===== config.mk =====
export PLATFORM = ihp-sg13g2
export DESIGN_NAME = lift_call_dispatch_flat
export DESIGN_NICKNAME = d
export VERILOG_FILES = /design/src/rtl/lift_call_dispatch_if.sv /design/src/rtl/lift_call_dispatch.sv /design/src/flat_wrapper.sv
export SDC_FILE = /design/constraint.sdc
export NUM_CORES = 1
export LEC_CHECK = 0
export BUFFER_PORTS_ARGS = -buffer_cell sg13g2_buf_4
export CORE_MARGIN = 20
export CORE_UTILIZATION = 55
export CTS_CLUSTER_SIZE = 4
export DETAILED_ROUTE_END_ITERATION = 12
export PLACE_DENSITY = 0.78
export SYNTH_ARGS = -nofsm -noshare
export SYNTH_HDL_FRONTEND = slang
export SYNTH_SLANG_ARGS = --single-unit

===== constraint.sdc =====
create_clock -name clk -period 2.14 [get_ports clk]
set_input_delay 0.428 -clock clk [delete_from_list [all_inputs] [get_ports clk]]
set_output_delay 0.428 -clock clk [all_outputs]
set_load 0.03 [all_outputs]

===== src/rtl/lift_call_dispatch_if.sv =====
// Signal bundle between the call dispatcher and the lift controller.
// Handshake: the dispatcher raises butt_up_down_o with pass_f_o stable and holds
// both until it samples busy_i == 1 (the controller accepted the call) or gives up
// after ACK_TO cycles; busy_i then stays high until the car stands at pass_f_o.
interface lift_call_dispatch_if;
    logic [7:0] call_i;
    logic [2:0] elev_f_i;
    logic       busy_i;
    logic [2:0] pass_f_o;
    logic       butt_up_down_o;
    logic [7:0] pending_o;
    logic       dir_o;
    logic       arrived_o;
    logic       err_o;
    logic [2:0] state_dbg;

    // Lift-controller / button side.
    modport master (
        output call_i, elev_f_i, busy_i,
        input  pass_f_o, butt_up_down_o, pending_o, dir_o, arrived_o, err_o, state_dbg
    );

    // Dispatcher side.
    modport slave (
        input  call_i, elev_f_i, busy_i,
        output pass_f_o, butt_up_down_o, pending_o, dir_o, arrived_o, err_o, state_dbg
    );
endinterface


===== src/rtl/lift_call_dispatch.sv =====
// Sweep (elevator-algorithm) dispatcher: latches floor calls, picks the nearest
// pending floor in the current sweep direction, hands it to the lift controller
// and holds the door for DWELL cycles once the car has arrived.
module lift_call_dispatch #(
    parameter int DWELL     = 4,
    parameter int ACK_TO    = 32,
    parameter int TRAVEL_TO = 255
) (
    input  logic              clk,
    input  logic              rst,
    lift_call_dispatch_if.slave bus
);

    typedef enum logic [2:0] {
        S_IDLE   = 3'd0,
        S_SELECT = 3'd1,
        S_ISSUE  = 3'd2,
        S_TRAVEL = 3'd3,
        S_DOOR   = 3'd4
    } state_t;

    state_t     state_q, state_d;
    logic [7:0] pending_q, pending_d;
    logic [7:0] call_eff, clr_mask;
    logic [2:0] target_q, target_d;
    logic       dir_q, dir_d;
    logic       err_q, err_d;
    logic [7:0] cnt_q;
    logic       door_entry;
    logic       up_found, dn_found;
    logic [2:0] up_floor, dn_floor;

    // The counter restarts on every state change, so cnt_q == 0 in DOOR marks its first cycle.
    assign door_entry = (state_q == S_DOOR) && (cnt_q == 8'd0);

    // Request latch: the floor the door is open at cannot re-latch; the served bit clears on entry.
    always_comb begin
        call_eff = bus.call_i;
        if (state_q == S_DOOR) begin
            call_eff = bus.call_i & ~(8'b1 << bus.elev_f_i);
        end
        clr_mask  = door_entry ? (8'b1 << target_q) : 8'b0;
        pending_d = (pending_q | call_eff) & ~clr_mask;
    end

    // Nearest pending floor strictly above and strictly below the car.
    always_comb begin
        up_found = 1'b0;
        up_floor = 3'd0;
        dn_found = 1'b0;
        dn_floor = 3'd0;
        for (int i = 7; i >= 0; i--) begin
            if (pending_q[i] && (i > int'(bus.elev_f_i))) begin
                up_found = 1'b1;
                up_floor = 3'(i);
            end
        end
        for (int i = 0; i < 8; i++) begin
            if (pending_q[i] && (i < int'(bus.elev_f_i))) begin
                dn_found = 1'b1;
                dn_floor = 3'(i);
            end
        end
    end

    // State register.
    always_ff @(posedge clk) begin
        if (rst) begin
            state_q <= S_IDLE;
        end else begin
            state_q <= state_d;
        end
    end

    // Next-state logic, including target choice, sweep reversal and timeout fault.
    always_comb begin
        state_d  = state_q;
        target_d = target_q;
        dir_d    = dir_q;
        err_d    = err_q;
        case (state_q)
            S_IDLE: begin
                if (pending_q != 8'd0) state_d = S_SELECT;
            end
            S_SELECT: begin
                if (pending_q == 8'd0) begin
                    state_d = S_IDLE;
                end else if (pending_q[bus.elev_f_i]) begin
                    target_d = bus.elev_f_i;
                    state_d  = S_DOOR;
                end else if (dir_q ? up_found : dn_found) begin
                    target_d = dir_q ? up_floor : dn_floor;
                    state_d  = S_ISSUE;
                end else begin
                    // Nothing ahead: reverse the sweep and take the nearest behind.
                    dir_d    = ~dir_q;
                    target_d = dir_q ? dn_floor : up_floor;
                    state_d  = S_ISSUE;
                end
            end
            S_ISSUE: begin
                if (bus.busy_i) begin
                    state_d = S_TRAVEL;
                end else if (cnt_q == 8'(ACK_TO - 1)) begin
                    err_d   = 1'b1;
                    state_d = S_IDLE;
                end
            end
            S_TRAVEL: begin
                if ((bus.elev_f_i == target_q) && !bus.busy_i) begin
                    state_d = S_DOOR;
                end else if (cnt_q == 8'(TRAVEL_TO - 1)) begin
                    err_d   = 1'b1;
                    state_d = S_IDLE;
                end
            end
            S_DOOR: begin
                if (cnt_q == 8'(DWELL - 1)) state_d = S_SELECT;
            end
            default: state_d = S_IDLE;
        endcase
    end

    // Datapath registers: requests, target, direction, sticky fault, saturating state timer.
    always_ff @(posedge clk) begin
        if (rst) begin
            pending_q <= 8'd0;
            target_q  <= 3'd1;
            dir_q     <= 1'b1;
            err_q     <= 1'b0;
            cnt_q     <= 8'd0;
        end else begin
            pending_q <= pending_d;
            target_q  <= target_d;
            dir_q     <= dir_d;
            err_q     <= err_d;
            if (state_d != state_q) begin
                cnt_q <= 8'd0;
            end else if (cnt_q != 8'hFF) begin
                cnt_q <= cnt_q + 8'd1;
            end
        end
    end

    // Outputs.
    always_comb begin
        bus.pass_f_o       = target_q;
        bus.butt_up_down_o = (state_q == S_ISSUE);
        bus.pending_o      = pending_q;
        bus.dir_o          = dir_q;
        bus.arrived_o      = door_entry;
        bus.err_o          = err_q;
        bus.state_dbg      = state_q;
    end

endmodule


===== src/flat_wrapper.sv =====
// flat-port wrapper written by rule: the top's interface ports become plain ports
module lift_call_dispatch_flat 
#(
    parameter int DWELL     = 4,
    parameter int ACK_TO    = 32,
    parameter int TRAVEL_TO = 255
)
  (clk, rst, bus_call_i, bus_elev_f_i, bus_busy_i, bus_pass_f_o, bus_butt_up_down_o, bus_pending_o, bus_dir_o, bus_arrived_o, bus_err_o, bus_state_dbg);
  lift_call_dispatch_if bus_i ();
  input  logic clk;
  input  logic rst;
  input wire logic [$bits(bus_i.call_i)-1:0] bus_call_i;
  input wire logic [$bits(bus_i.elev_f_i)-1:0] bus_elev_f_i;
  input wire logic [$bits(bus_i.busy_i)-1:0] bus_busy_i;
  output wire logic [$bits(bus_i.pass_f_o)-1:0] bus_pass_f_o;
  output wire logic [$bits(bus_i.butt_up_down_o)-1:0] bus_butt_up_down_o;
  output wire logic [$bits(bus_i.pending_o)-1:0] bus_pending_o;
  output wire logic [$bits(bus_i.dir_o)-1:0] bus_dir_o;
  output wire logic [$bits(bus_i.arrived_o)-1:0] bus_arrived_o;
  output wire logic [$bits(bus_i.err_o)-1:0] bus_err_o;
  output wire logic [$bits(bus_i.state_dbg)-1:0] bus_state_dbg;
  assign bus_i.call_i = bus_call_i;
  assign bus_i.elev_f_i = bus_elev_f_i;
  assign bus_i.busy_i = bus_busy_i;
  assign bus_pass_f_o = bus_i.pass_f_o;
  assign bus_butt_up_down_o = bus_i.butt_up_down_o;
  assign bus_pending_o = bus_i.pending_o;
  assign bus_dir_o = bus_i.dir_o;
  assign bus_arrived_o = bus_i.arrived_o;
  assign bus_err_o = bus_i.err_o;
  assign bus_state_dbg = bus_i.state_dbg;
  lift_call_dispatch #(.DWELL(DWELL), .ACK_TO(ACK_TO), .TRAVEL_TO(TRAVEL_TO)) u_core (.clk(clk), .rst(rst), .bus(bus_i));
endmodule

# Word-level counts from Yosys, hierarchy flattened
# Index checks and enable logic that the tools add are counted.
# classes
addsub,1
order_cmp,15
eq_ne,14
n_shift,2
mux,50
bitwise_logic,9
reduce_logical,26
# ops
op,n
3-bit 2-to-1 mux,22
1-bit 2-to-1 mux,21
8-bit bitwise AND,2
1-bit logical AND,16
8-bit zero test,2
8-bit 2-to-1 mux,2
8-bit inverter,2
"1-bit by 3-bit << shifter with 8-bit output, first input constant",2
3-bit case mux with 5 select lines,1
"3-bit > comparator, first input constant",4
"3-bit less-than comparator, first input constant",3
"8-bit by 1-bit adder with 8-bit output, second input constant",1
"8-bit by 2-bit == test with 1-bit output, second input constant",1
"8-bit by 5-bit == test with 1-bit output, second input constant",1
"8-bit == test, second input constant",1
"8-bit != test, second input constant",1
8-bit bitwise OR,1
8-bit nonzero test,1
"3-bit by 2-bit == test with 1-bit output, second input constant",2
"2-bit by 3-bit > comparator with 1-bit output, first input constant",2
"1-bit by 3-bit less-than comparator with 1-bit output, first input constant",2
"2-bit by 3-bit less-than comparator with 1-bit output, first input constant",2
5-bit AND reduction,1
"3-bit by 4-bit less-than comparator with 1-bit output, second input constant",1
17 further kinds,23
# totals
regBits,24

# Logic depth before layout (Yosys ltp)
# Gate-level depths: netlist (run 1).
# logic_depth
word_depth,12
mapped_depth,8
depth_no_buf,6

# Worst setup path after synthesis (run 1)
# No wires, ideal clock.
# synth_timing
path_type,input to register
startpoint,input bus_elev_f_i[0]
endpoint,register u_core.cnt_q[1]
setup_time_ns,0.139
arrival_ns,1.177
t_required_ns,2.001
setup_slack_ns,0.824
path_stages,6
path_buffers,0
cell_sequence,xor2_1 > or4_1 > and4_2 > a21oi_2 > a21oi_2 > nor4_1
# synth_between
elab_chain_cells,7
word_cells_on_any_way,10
# synth_lines
element,line_no,source
"start, declared",flat_wrapper.sv:13,input wire logic [$bits(bus_i.elev_f_i)-1:0] bus_elev_f_i;
1-bit binary-select mux with 3-bit select,lift_call_dispatch.sv:88,end else if (pending_q[bus.elev_f_i]) begin
1-bit 2-to-1 mux (not written as such),lift_call_dispatch.sv:88,
3-bit 2-to-1 mux,lift_call_dispatch.sv:88,
3-bit 2-to-1 mux,lift_call_dispatch.sv:86,if (pending_q == 8'd0) begin
3-bit case mux with 5 select lines (*),lift_call_dispatch.sv:81,case (state_q)
3-bit != test (*),lift_call_dispatch.sv:137,if (state_d != state_q) begin
2-bit OR reduction (no source line) (*),n/a,
"end signal, assigned",lift_call_dispatch.sv:140,cnt_q <= cnt_q + 8'd1;
"end, declared",lift_call_dispatch.sv:28,logic [7:0] cnt_q;
# Mark *: on every way between the ends. The rest lies on a longest branch, timed or not. The select of a mux whose other input is x is not followed.
# A chain may end at the register's enable or synchronous reset.

# Worst setup path in the final report (run 1)
# layout_timing
startpoint,input bus_elev_f_i[2]
endpoint,register u_core.target_q[2] (netlist: u_core.bus.pass_f_o[2])
# layout_between
elab_chain_cells,12
word_cells_on_any_way,59
# layout_lines
element,line_no,source
3-bit > comparator or 1-bit by 3-bit less-than comparator with 1-bit output (tied branches),"lift_call_dispatch.sv:53, lift_call_dispatch.sv:59",
1-bit logical AND (on tied branches),"lift_call_dispatch.sv:53, lift_call_dispatch.sv:59",
3-bit 2-to-1 mux (tied with other cells) (7 in series),lift_call_dispatch.sv:53,if (pending_q[i] && (i > int'(bus.elev_f_i))) begin
3-bit 2-to-1 mux (tied with other cells),lift_call_dispatch.sv:97,target_d = dir_q ? dn_floor : up_floor;
3-bit 2-to-1 mux,lift_call_dispatch.sv:91,end else if (dir_q ? up_found : dn_found) begin
3-bit 2-to-1 mux (*),lift_call_dispatch.sv:88,
"end signal, assigned",lift_call_dispatch.sv:134,target_q <= target_d;
"end, declared",lift_call_dispatch.sv:25,"logic [2:0] target_q, target_d;"
# Marked as above.

==> impl_results.md, run 1 <==
- Status: completed
- Area Growth Syn to Fin: 17.6%
- MaxCap Viol Count: 0
- Max clock buf depth: 2
- Gr usage total: 6.79%
- Placed cells: 297
- Clock latency on the worst-skew pair: 0.19 ns
- Final setup violation count: 0
- Die H: 119 µm
- Wirelength per Cell: 22.4 µm
- Worst-path clk slew: 0.05 ns
- P_leak: 0.139 µW
- Part of the cycle the worst path needs: 70.2%
- Yosys top cell area share: 34.7%
- Final #Nets: 318
- Final worst path period need: 1.50 ns
- Crit. End Element: register
- Initial antenna violation count: 0
- Core footprint: 5910 µm²
- Final hold viol count: 0
- Sum Neg Setup Slack: 0 ns
- ANT nets after route: 0
- Post-Syn Area: 3390 µm²
- Top delay family on crit path: compound AO/OA/AOI/OAI gates
- Clk Tree Root Cell: buf_4
- Post-Syn Instances: 239
- Vias in the first global route: 1872
- Post-synth top area cell: dfrbpq_1
- Place WS: 0.496 ns
- Util after Layout: 67.5%
- Req. time, crit path: 2.19 ns
- Count of cell types in the netlist: 34
- RSZ-0062 raised after global routing: no
- CTS tree: done
- Initial cell density of the core: 57.4%
- First-pass GRT wire length: 10.9 mm
- Max-fanout violation count: 0
- Total die area: 14100 µm²
- Cell Chain, Critical Path: buf_4 > buf_1 > and2_2 > a22oi_1 > nand4_1 > a22oi_1 > a221oi_1 > a221oi_1
- Final instance area: 3990 µm²
- # Taps: 0
- Final Max Slew Viols: 0
- 1st-iter DRT viols: 73
- Sequential element share of the synthesized area: 34.7%
- Synth Register Bits: 24
- GRT overflow: 0
- Final worst slack: 0.638 ns
- Worst vdd ir: 0.00383 V
- Die width: 119 µm
- Clock H-tree levels: 2
- Slew HR: 82.7%
- CP Max Fanout: 8
- GPL Wtd Cong: 0.491
- Resize count post-CTS: 0
- Detailed-route via count: 1785
- P per Cell Area: 338 nW/µm²
- Yosys synthesis warning count: 1
- Drt drc: 0
- Syn avg cell area: 14.2 µm²
- Worst path buffer plus inverter count: 2
- Crit path arrival time: 1.55 ns
- FP Rows: 20
- Worst stage delay on the critical path: 0.20 ns
- Achievable frequency: 666 MHz
- Total Wirelength: 6.78 mm
- Num CTS Buffers: 5
- Worst Skew: 0.00677 ns
- Drt pass-1 iters: 4
- # diodes: 0
- # hold bufs at CTS: 0
- Clock Sinks: 24
- Post-CTS Setup Inserts: 0
- Share of layout cells above drive strength 1: 15.9%
- Finished Layout Cells: 302
- DR vias/cell: 5.91
- IO Pins: 32
- Slowest-stage cell, CP: nand4_1
- Worst slew pin tran: 0.434 ns
- Port-buffer cells: 31
- Final HPWL DP: 5.50 mm
- Crit start category: input port
- Pin count of the biggest net entering global routing: 9
- WS Path Type: in2reg
- Min-Delay Path Class: reg2reg
- Post-DP Area: 3920 µm²
- Synth area leaders: dfrbpq_1 35%, a21oi_1 6.2%, o21ai_1 5.9%, nand2_1 5.3%, buf_8 4.2%
[metrics by stage]
stage          power, µW  hold WS (ns)
3_3_place_gp        1170         0.282
2_1_floorplan       1040         0.296
5_1_grt             1420         0.318
4_1_cts             1360         0.301
6_report            1350         0.293
3_5_place_dp        1180         0.289
[worst paths after layout]
kind,endpoint,slack (ns),cells after the start,from
min,u_core.bus.pending_o[2]$_SDFF_PP0_,0.29,2,u_core.bus.pending_o[2]$_SDFF_PP0_
max,u_core.bus.pass_f_o[2]$_SDFFE_PP0P_,0.64,8,bus_elev_f_i[2]
max reg2reg,u_core.bus.pass_f_o[2]$_SDFFE_PP0P_,0.73,7,u_core.bus.pending_o[4]$_SDFF_PP0_
min reg2reg,u_core.bus.pending_o[2]$_SDFF_PP0_,0.29,2,u_core.bus.pending_o[2]$_SDFF_PP0_
[layout make-up]
| cell class | instances | area (µm²) |
|---|---|---|
| multi-input cells | 189 | 1940 |
| fillers | 314 | 1920 |
| flip-flops and latches | 24 | 1180 |
| repair buffers | 45 | 552 |
| tie cells | 24 | 174 |
| inverters | 15 | 81.6 |
| clock buffers | 5 | 72.6 |
[cells in the mapped netlist]
cell type	instances
xor2_1	4
nand2b_1	9
and4_1	2
nand4_1	3
a21oi_2	3
tiehi	1
nor3_1	10
buf_1	1
dlygate4sd1_1	1
nor2_2	2
mux2_1	3
buf_8	6
inv_1	15
a21o_1	4
and4_2	1
or4_1	2
a22oi_1	6
buf_4	2
nand2_1	25
nor2_1	17
and2_2	2
and2_1	4
or3_1	2
or2_2	2
nor4_1	8
mux4_1	3
a221oi_1	5
nor2b_1	7
o21ai_1	22
or2_1	7
nor4_2	2
nand3_1	11
a21oi_1	23
dfrbpq_1	24
[routing by layer]
metal / vias up / global-route usage [%] / wire (µm)
Metal5: - / 0 / 0
Metal4: 0 / 0 / 177
Metal3: 36 / 10.9 / 3130
Metal2: 775 / 17.1 / 3470
Metal1: 974 / - / -
[registers in the layout, indices dropped and copies added, names as in the netlist]
| name | count |
|---|---|
| u_core.bus.pending_o | 8 |
| u_core.cnt_q | 8 |
| u_core.bus.pass_f_o | 3 |
| u_core.bus.state_dbg | 3 |
| u_core.bus.dir_o | 1 |
| u_core.bus.err_o | 1 |
[cell families after synthesis]
group / synth area share, %
buffers and inverters: 8.08
other: 0.214
flip-flops: 34.7
multiplexers: 4.97
XOR/XNOR: 1.71
AO/OA/AOI/OAI: 18.9
AND/OR/NAND/NOR: 31.5
[layout by cell type (no fill, tap or decap), types with 10 or more instances in the layout]
cell type   n
o21ai_1    22
a21oi_1    23
buf_4      36
dfrbpq_1   24
inv_1      15
buf_1      14
nor3_1     10
nand2_1    25
nand3_1    11
tiehi      24
nor2_1     17
[power by group]
| part | switching [µW] | internal [µW] |
|---|---|---|
| clock | 95.0 | 86.2 |
| combinational | 255 | 178 |
| sequential | 56.1 | 679 |
| total | 406 | 943 |
[worst reg2reg max path: stages, from the launching register on]
cell and delay (ns):
dfrbpq_1 0.19, buf_1 0.14, or2_1 0.18, a22oi_1 0.13, nand4_1 0.20, a22oi_1 0.17, a221oi_1 0.11, a221oi_1 0.16
No activity file was read; power rests on OpenSTA's default activity.
==> inputs of run 2 (changes only) <==
- clock period: 2.14 -> 1.5 ns (I/O delays scaled with it)
==> run 2 against run 1 <==
  * Via count rose by 2.2%
  * Register-to-register slack got worse by 0.52 ns
  * Die area did not move
  * Total power rose by 44%
  * Routed wire length fell by 0.13%
  * Worst setup slack got worse by 0.52 ns
  * Cell area rose by 1.5%
  * Largest cell class unchanged
  * Count of clock-buffer cells in the layout did not move
  * Flip-flop and latch count did not move
  * Cell count rose by 2.6%
  * First-iteration DRC count fell by 19%
==> impl_results.md, run 2 (same netlist as run 1, synthesis figures left out) <==
- DR vias/cell: 5.89 (-0.40%)
- IO Pins: 32 (unchanged)
- Final HPWL DP: 5.54 mm (+0.78%)
- GPL Wtd Cong: 0.493 (+0.41%)
- CP Max Fanout: 6 (-2)
- Crit path arrival time: 1.08 ns (-0.47 ns)
- CTS tree: done
- Cell Chain, Critical Path: inv_1 > nand3_1 > nor4_2 > buf_4
- Commonest non-fill, non-tap cell in the layout: buf_4
- Slowest-stage cell, CP: dfrbpq_1
- MaxCap Viol Count: 0 (unchanged)
- Crit. End Element: primary output
- Vias in the first global route: 1883 (+0.59%)
- Clock latency on the worst-skew pair: 0.19 ns (about the same)
- Area Growth Syn to Fin: 19.4%
- Total die area: 14100 µm² (unchanged)
- Final Max Slew Viols: 0 (unchanged)
- # diodes: 0 (unchanged)
- Total Wirelength: 6.77 mm (-0.13%)
- Initial antenna violation count: 0 (unchanged)
- Final setup violation count: 0 (unchanged)
- P_leak: 0.132 µW (-4.8%)
- Pin count of the biggest net entering global routing: 9 (unchanged)
- Worst-path clk slew: 0.05 ns (about the same)
- Detailed-route via count: 1825 (+2.2%)
- Worst Skew: 0.00708 ns (+0.000317 ns)
- FP Rows: 20 (unchanged)
- Crit start category: register
- Final worst slack: 0.122 ns (-0.517 ns)
- GRT overflow: 0 (unchanged)
- Part of the cycle the worst path needs: 91.9%
- Worst slew pin tran: 0.200 ns (-0.233 ns)
- Final #Nets: 326 (+2.5%)
- P per Cell Area: 478 nW/µm² (+41%)
- # Taps: 0 (unchanged)
- Worst path buffer plus inverter count: 2 (unchanged)
- Worst stage delay on the critical path: 0.22 ns (+0.02 ns)
- Util after Layout: 68.5% (+1.0 points)
- Most frequent cells in the layout: 36 x buf_4, 25 x nand2_1, 24 x dfrbpq_1, 24 x tiehi, 23 x a21oi_1
- Drt drc: 0 (unchanged)
- Max-fanout violation count: 0 (unchanged)
- Port-buffer cells: 31 (unchanged)
- Clock H-tree levels: 2 (unchanged)
- Slew HR: 92.0% (+9.3 points)
- Initial cell density of the core: 57.4% (unchanged)
- Wirelength per Cell: 21.8 µm (-2.7%)
- Final instance area: 4050 µm² (+1.5%)
- First-pass GRT wire length: 11.1 mm (+1.9%)
- Share of layout cells above drive strength 1: 15.8% (-0.088 points)
- Req. time, crit path: 1.20 ns (-0.99 ns)
- Final worst path period need: 1.38 ns
- WS Path Type: reg2out
- Final hold viol count: 0 (unchanged)
- Post-DP Area: 3960 µm² (+1.2%)
- Min-Delay Path Class: in2reg
- Achievable frequency: 725 MHz
- Gr usage total: 6.85% (+0.059 points)
- 1st-iter DRT viols: 59 (-19%)
- Pwr Total: 1940 µW (+44%)
- Status: completed
- Clk Tree Root Cell: buf_4
- Top delay family on crit path: simple AND/OR/NAND/NOR gates
- Place WS: 0.0873 ns (-0.408 ns)
- Die width: 119 µm (unchanged)
- Drt pass-1 iters: 4 (unchanged)
- Die H: 119 µm (unchanged)
- Num CTS Buffers: 5 (unchanged)
- Clock Sinks: 24 (unchanged)
- Resize count post-CTS: 0 (unchanged)
- Max clock buf depth: 2 (unchanged)
- Worst vdd ir: 0.00548 V (+43%)
- ANT nets after route: 0 (unchanged)
- Core footprint: 5910 µm² (unchanged)
run 2: cell count changes in the layout (fill, tap and decap cells not counted):
cell,delta
buf_1,+7
buf_2,+1
run 2: final timing paths:
path	to	cells after the start	slack [ns]	from
max	bus_arrived_o	4	0.12	u_core.bus.state_dbg[1]$_SDFF_PP0_
min reg2reg	u_core.bus.err_o$_SDFFE_PP0P_	2	0.30	u_core.bus.err_o$_SDFFE_PP0P_
min	u_core.bus.pending_o[0]$_SDFF_PP0_	2	0.27	rst
max reg2reg	u_core.cnt_q[5]$_SDFFE_PP0P_	6	0.21	u_core.cnt_q[4]$_SDFFE_PP0P_
run 2: cell type report:
type / count / area (µm²)
multi-input cells: 189 / 1940
fillers: 334 / 1860
flip-flops and latches: 24 / 1180
repair buffers: 53 / 611
tie cells: 24 / 174
inverters: 15 / 81.6
clock buffers: 5 / 72.6
run 2: worst register-to-register path: cells and delay by family, from the launching register on:
kind	cells	stage delay (ns)
AND/OR/NAND/NOR	4	0.70
flip-flops	1	0.23
AO/OA/AOI/OAI	2	0.23
run 2: timing repair:
action                     4_1_cts  5_1_grt
hold buffers                     0        0
setup endpoints to repair        0        1
hold endpoints to repair         0        0
setup buffers                    0        2
run 2: stage by stage:
stage	cells	TNS, ns	hold slack [ns]
floorplan	262	0	0.296
global placement	303	0	0.284
detailed placement	303	0	0.290
CTS	308	0	0.267
global route	310	-0.00891	0.262
finish	310	0	0.268
run 2: routing by layer:
| layer | vias to the layer above | part of all wire [%] | track usage [%] | routed length, µm |
|---|---|---|---|---|
| Metal3 | 39 | 46 | 11.2 | 3120 |
| Metal4 | 0 | 3.2 | 0 | 214 |
| Metal2 | 794 | 51 | 17.0 | 3430 |
| Metal1 | 992 | - | - | - |
| Metal5 | - | 0 | 0 | 0 |
run 2: where the power goes:
group | switching [µW] | internal, µW
Combinational | 372 | 262
Sequential | 78.2 | 968
Clock | 133 | 123
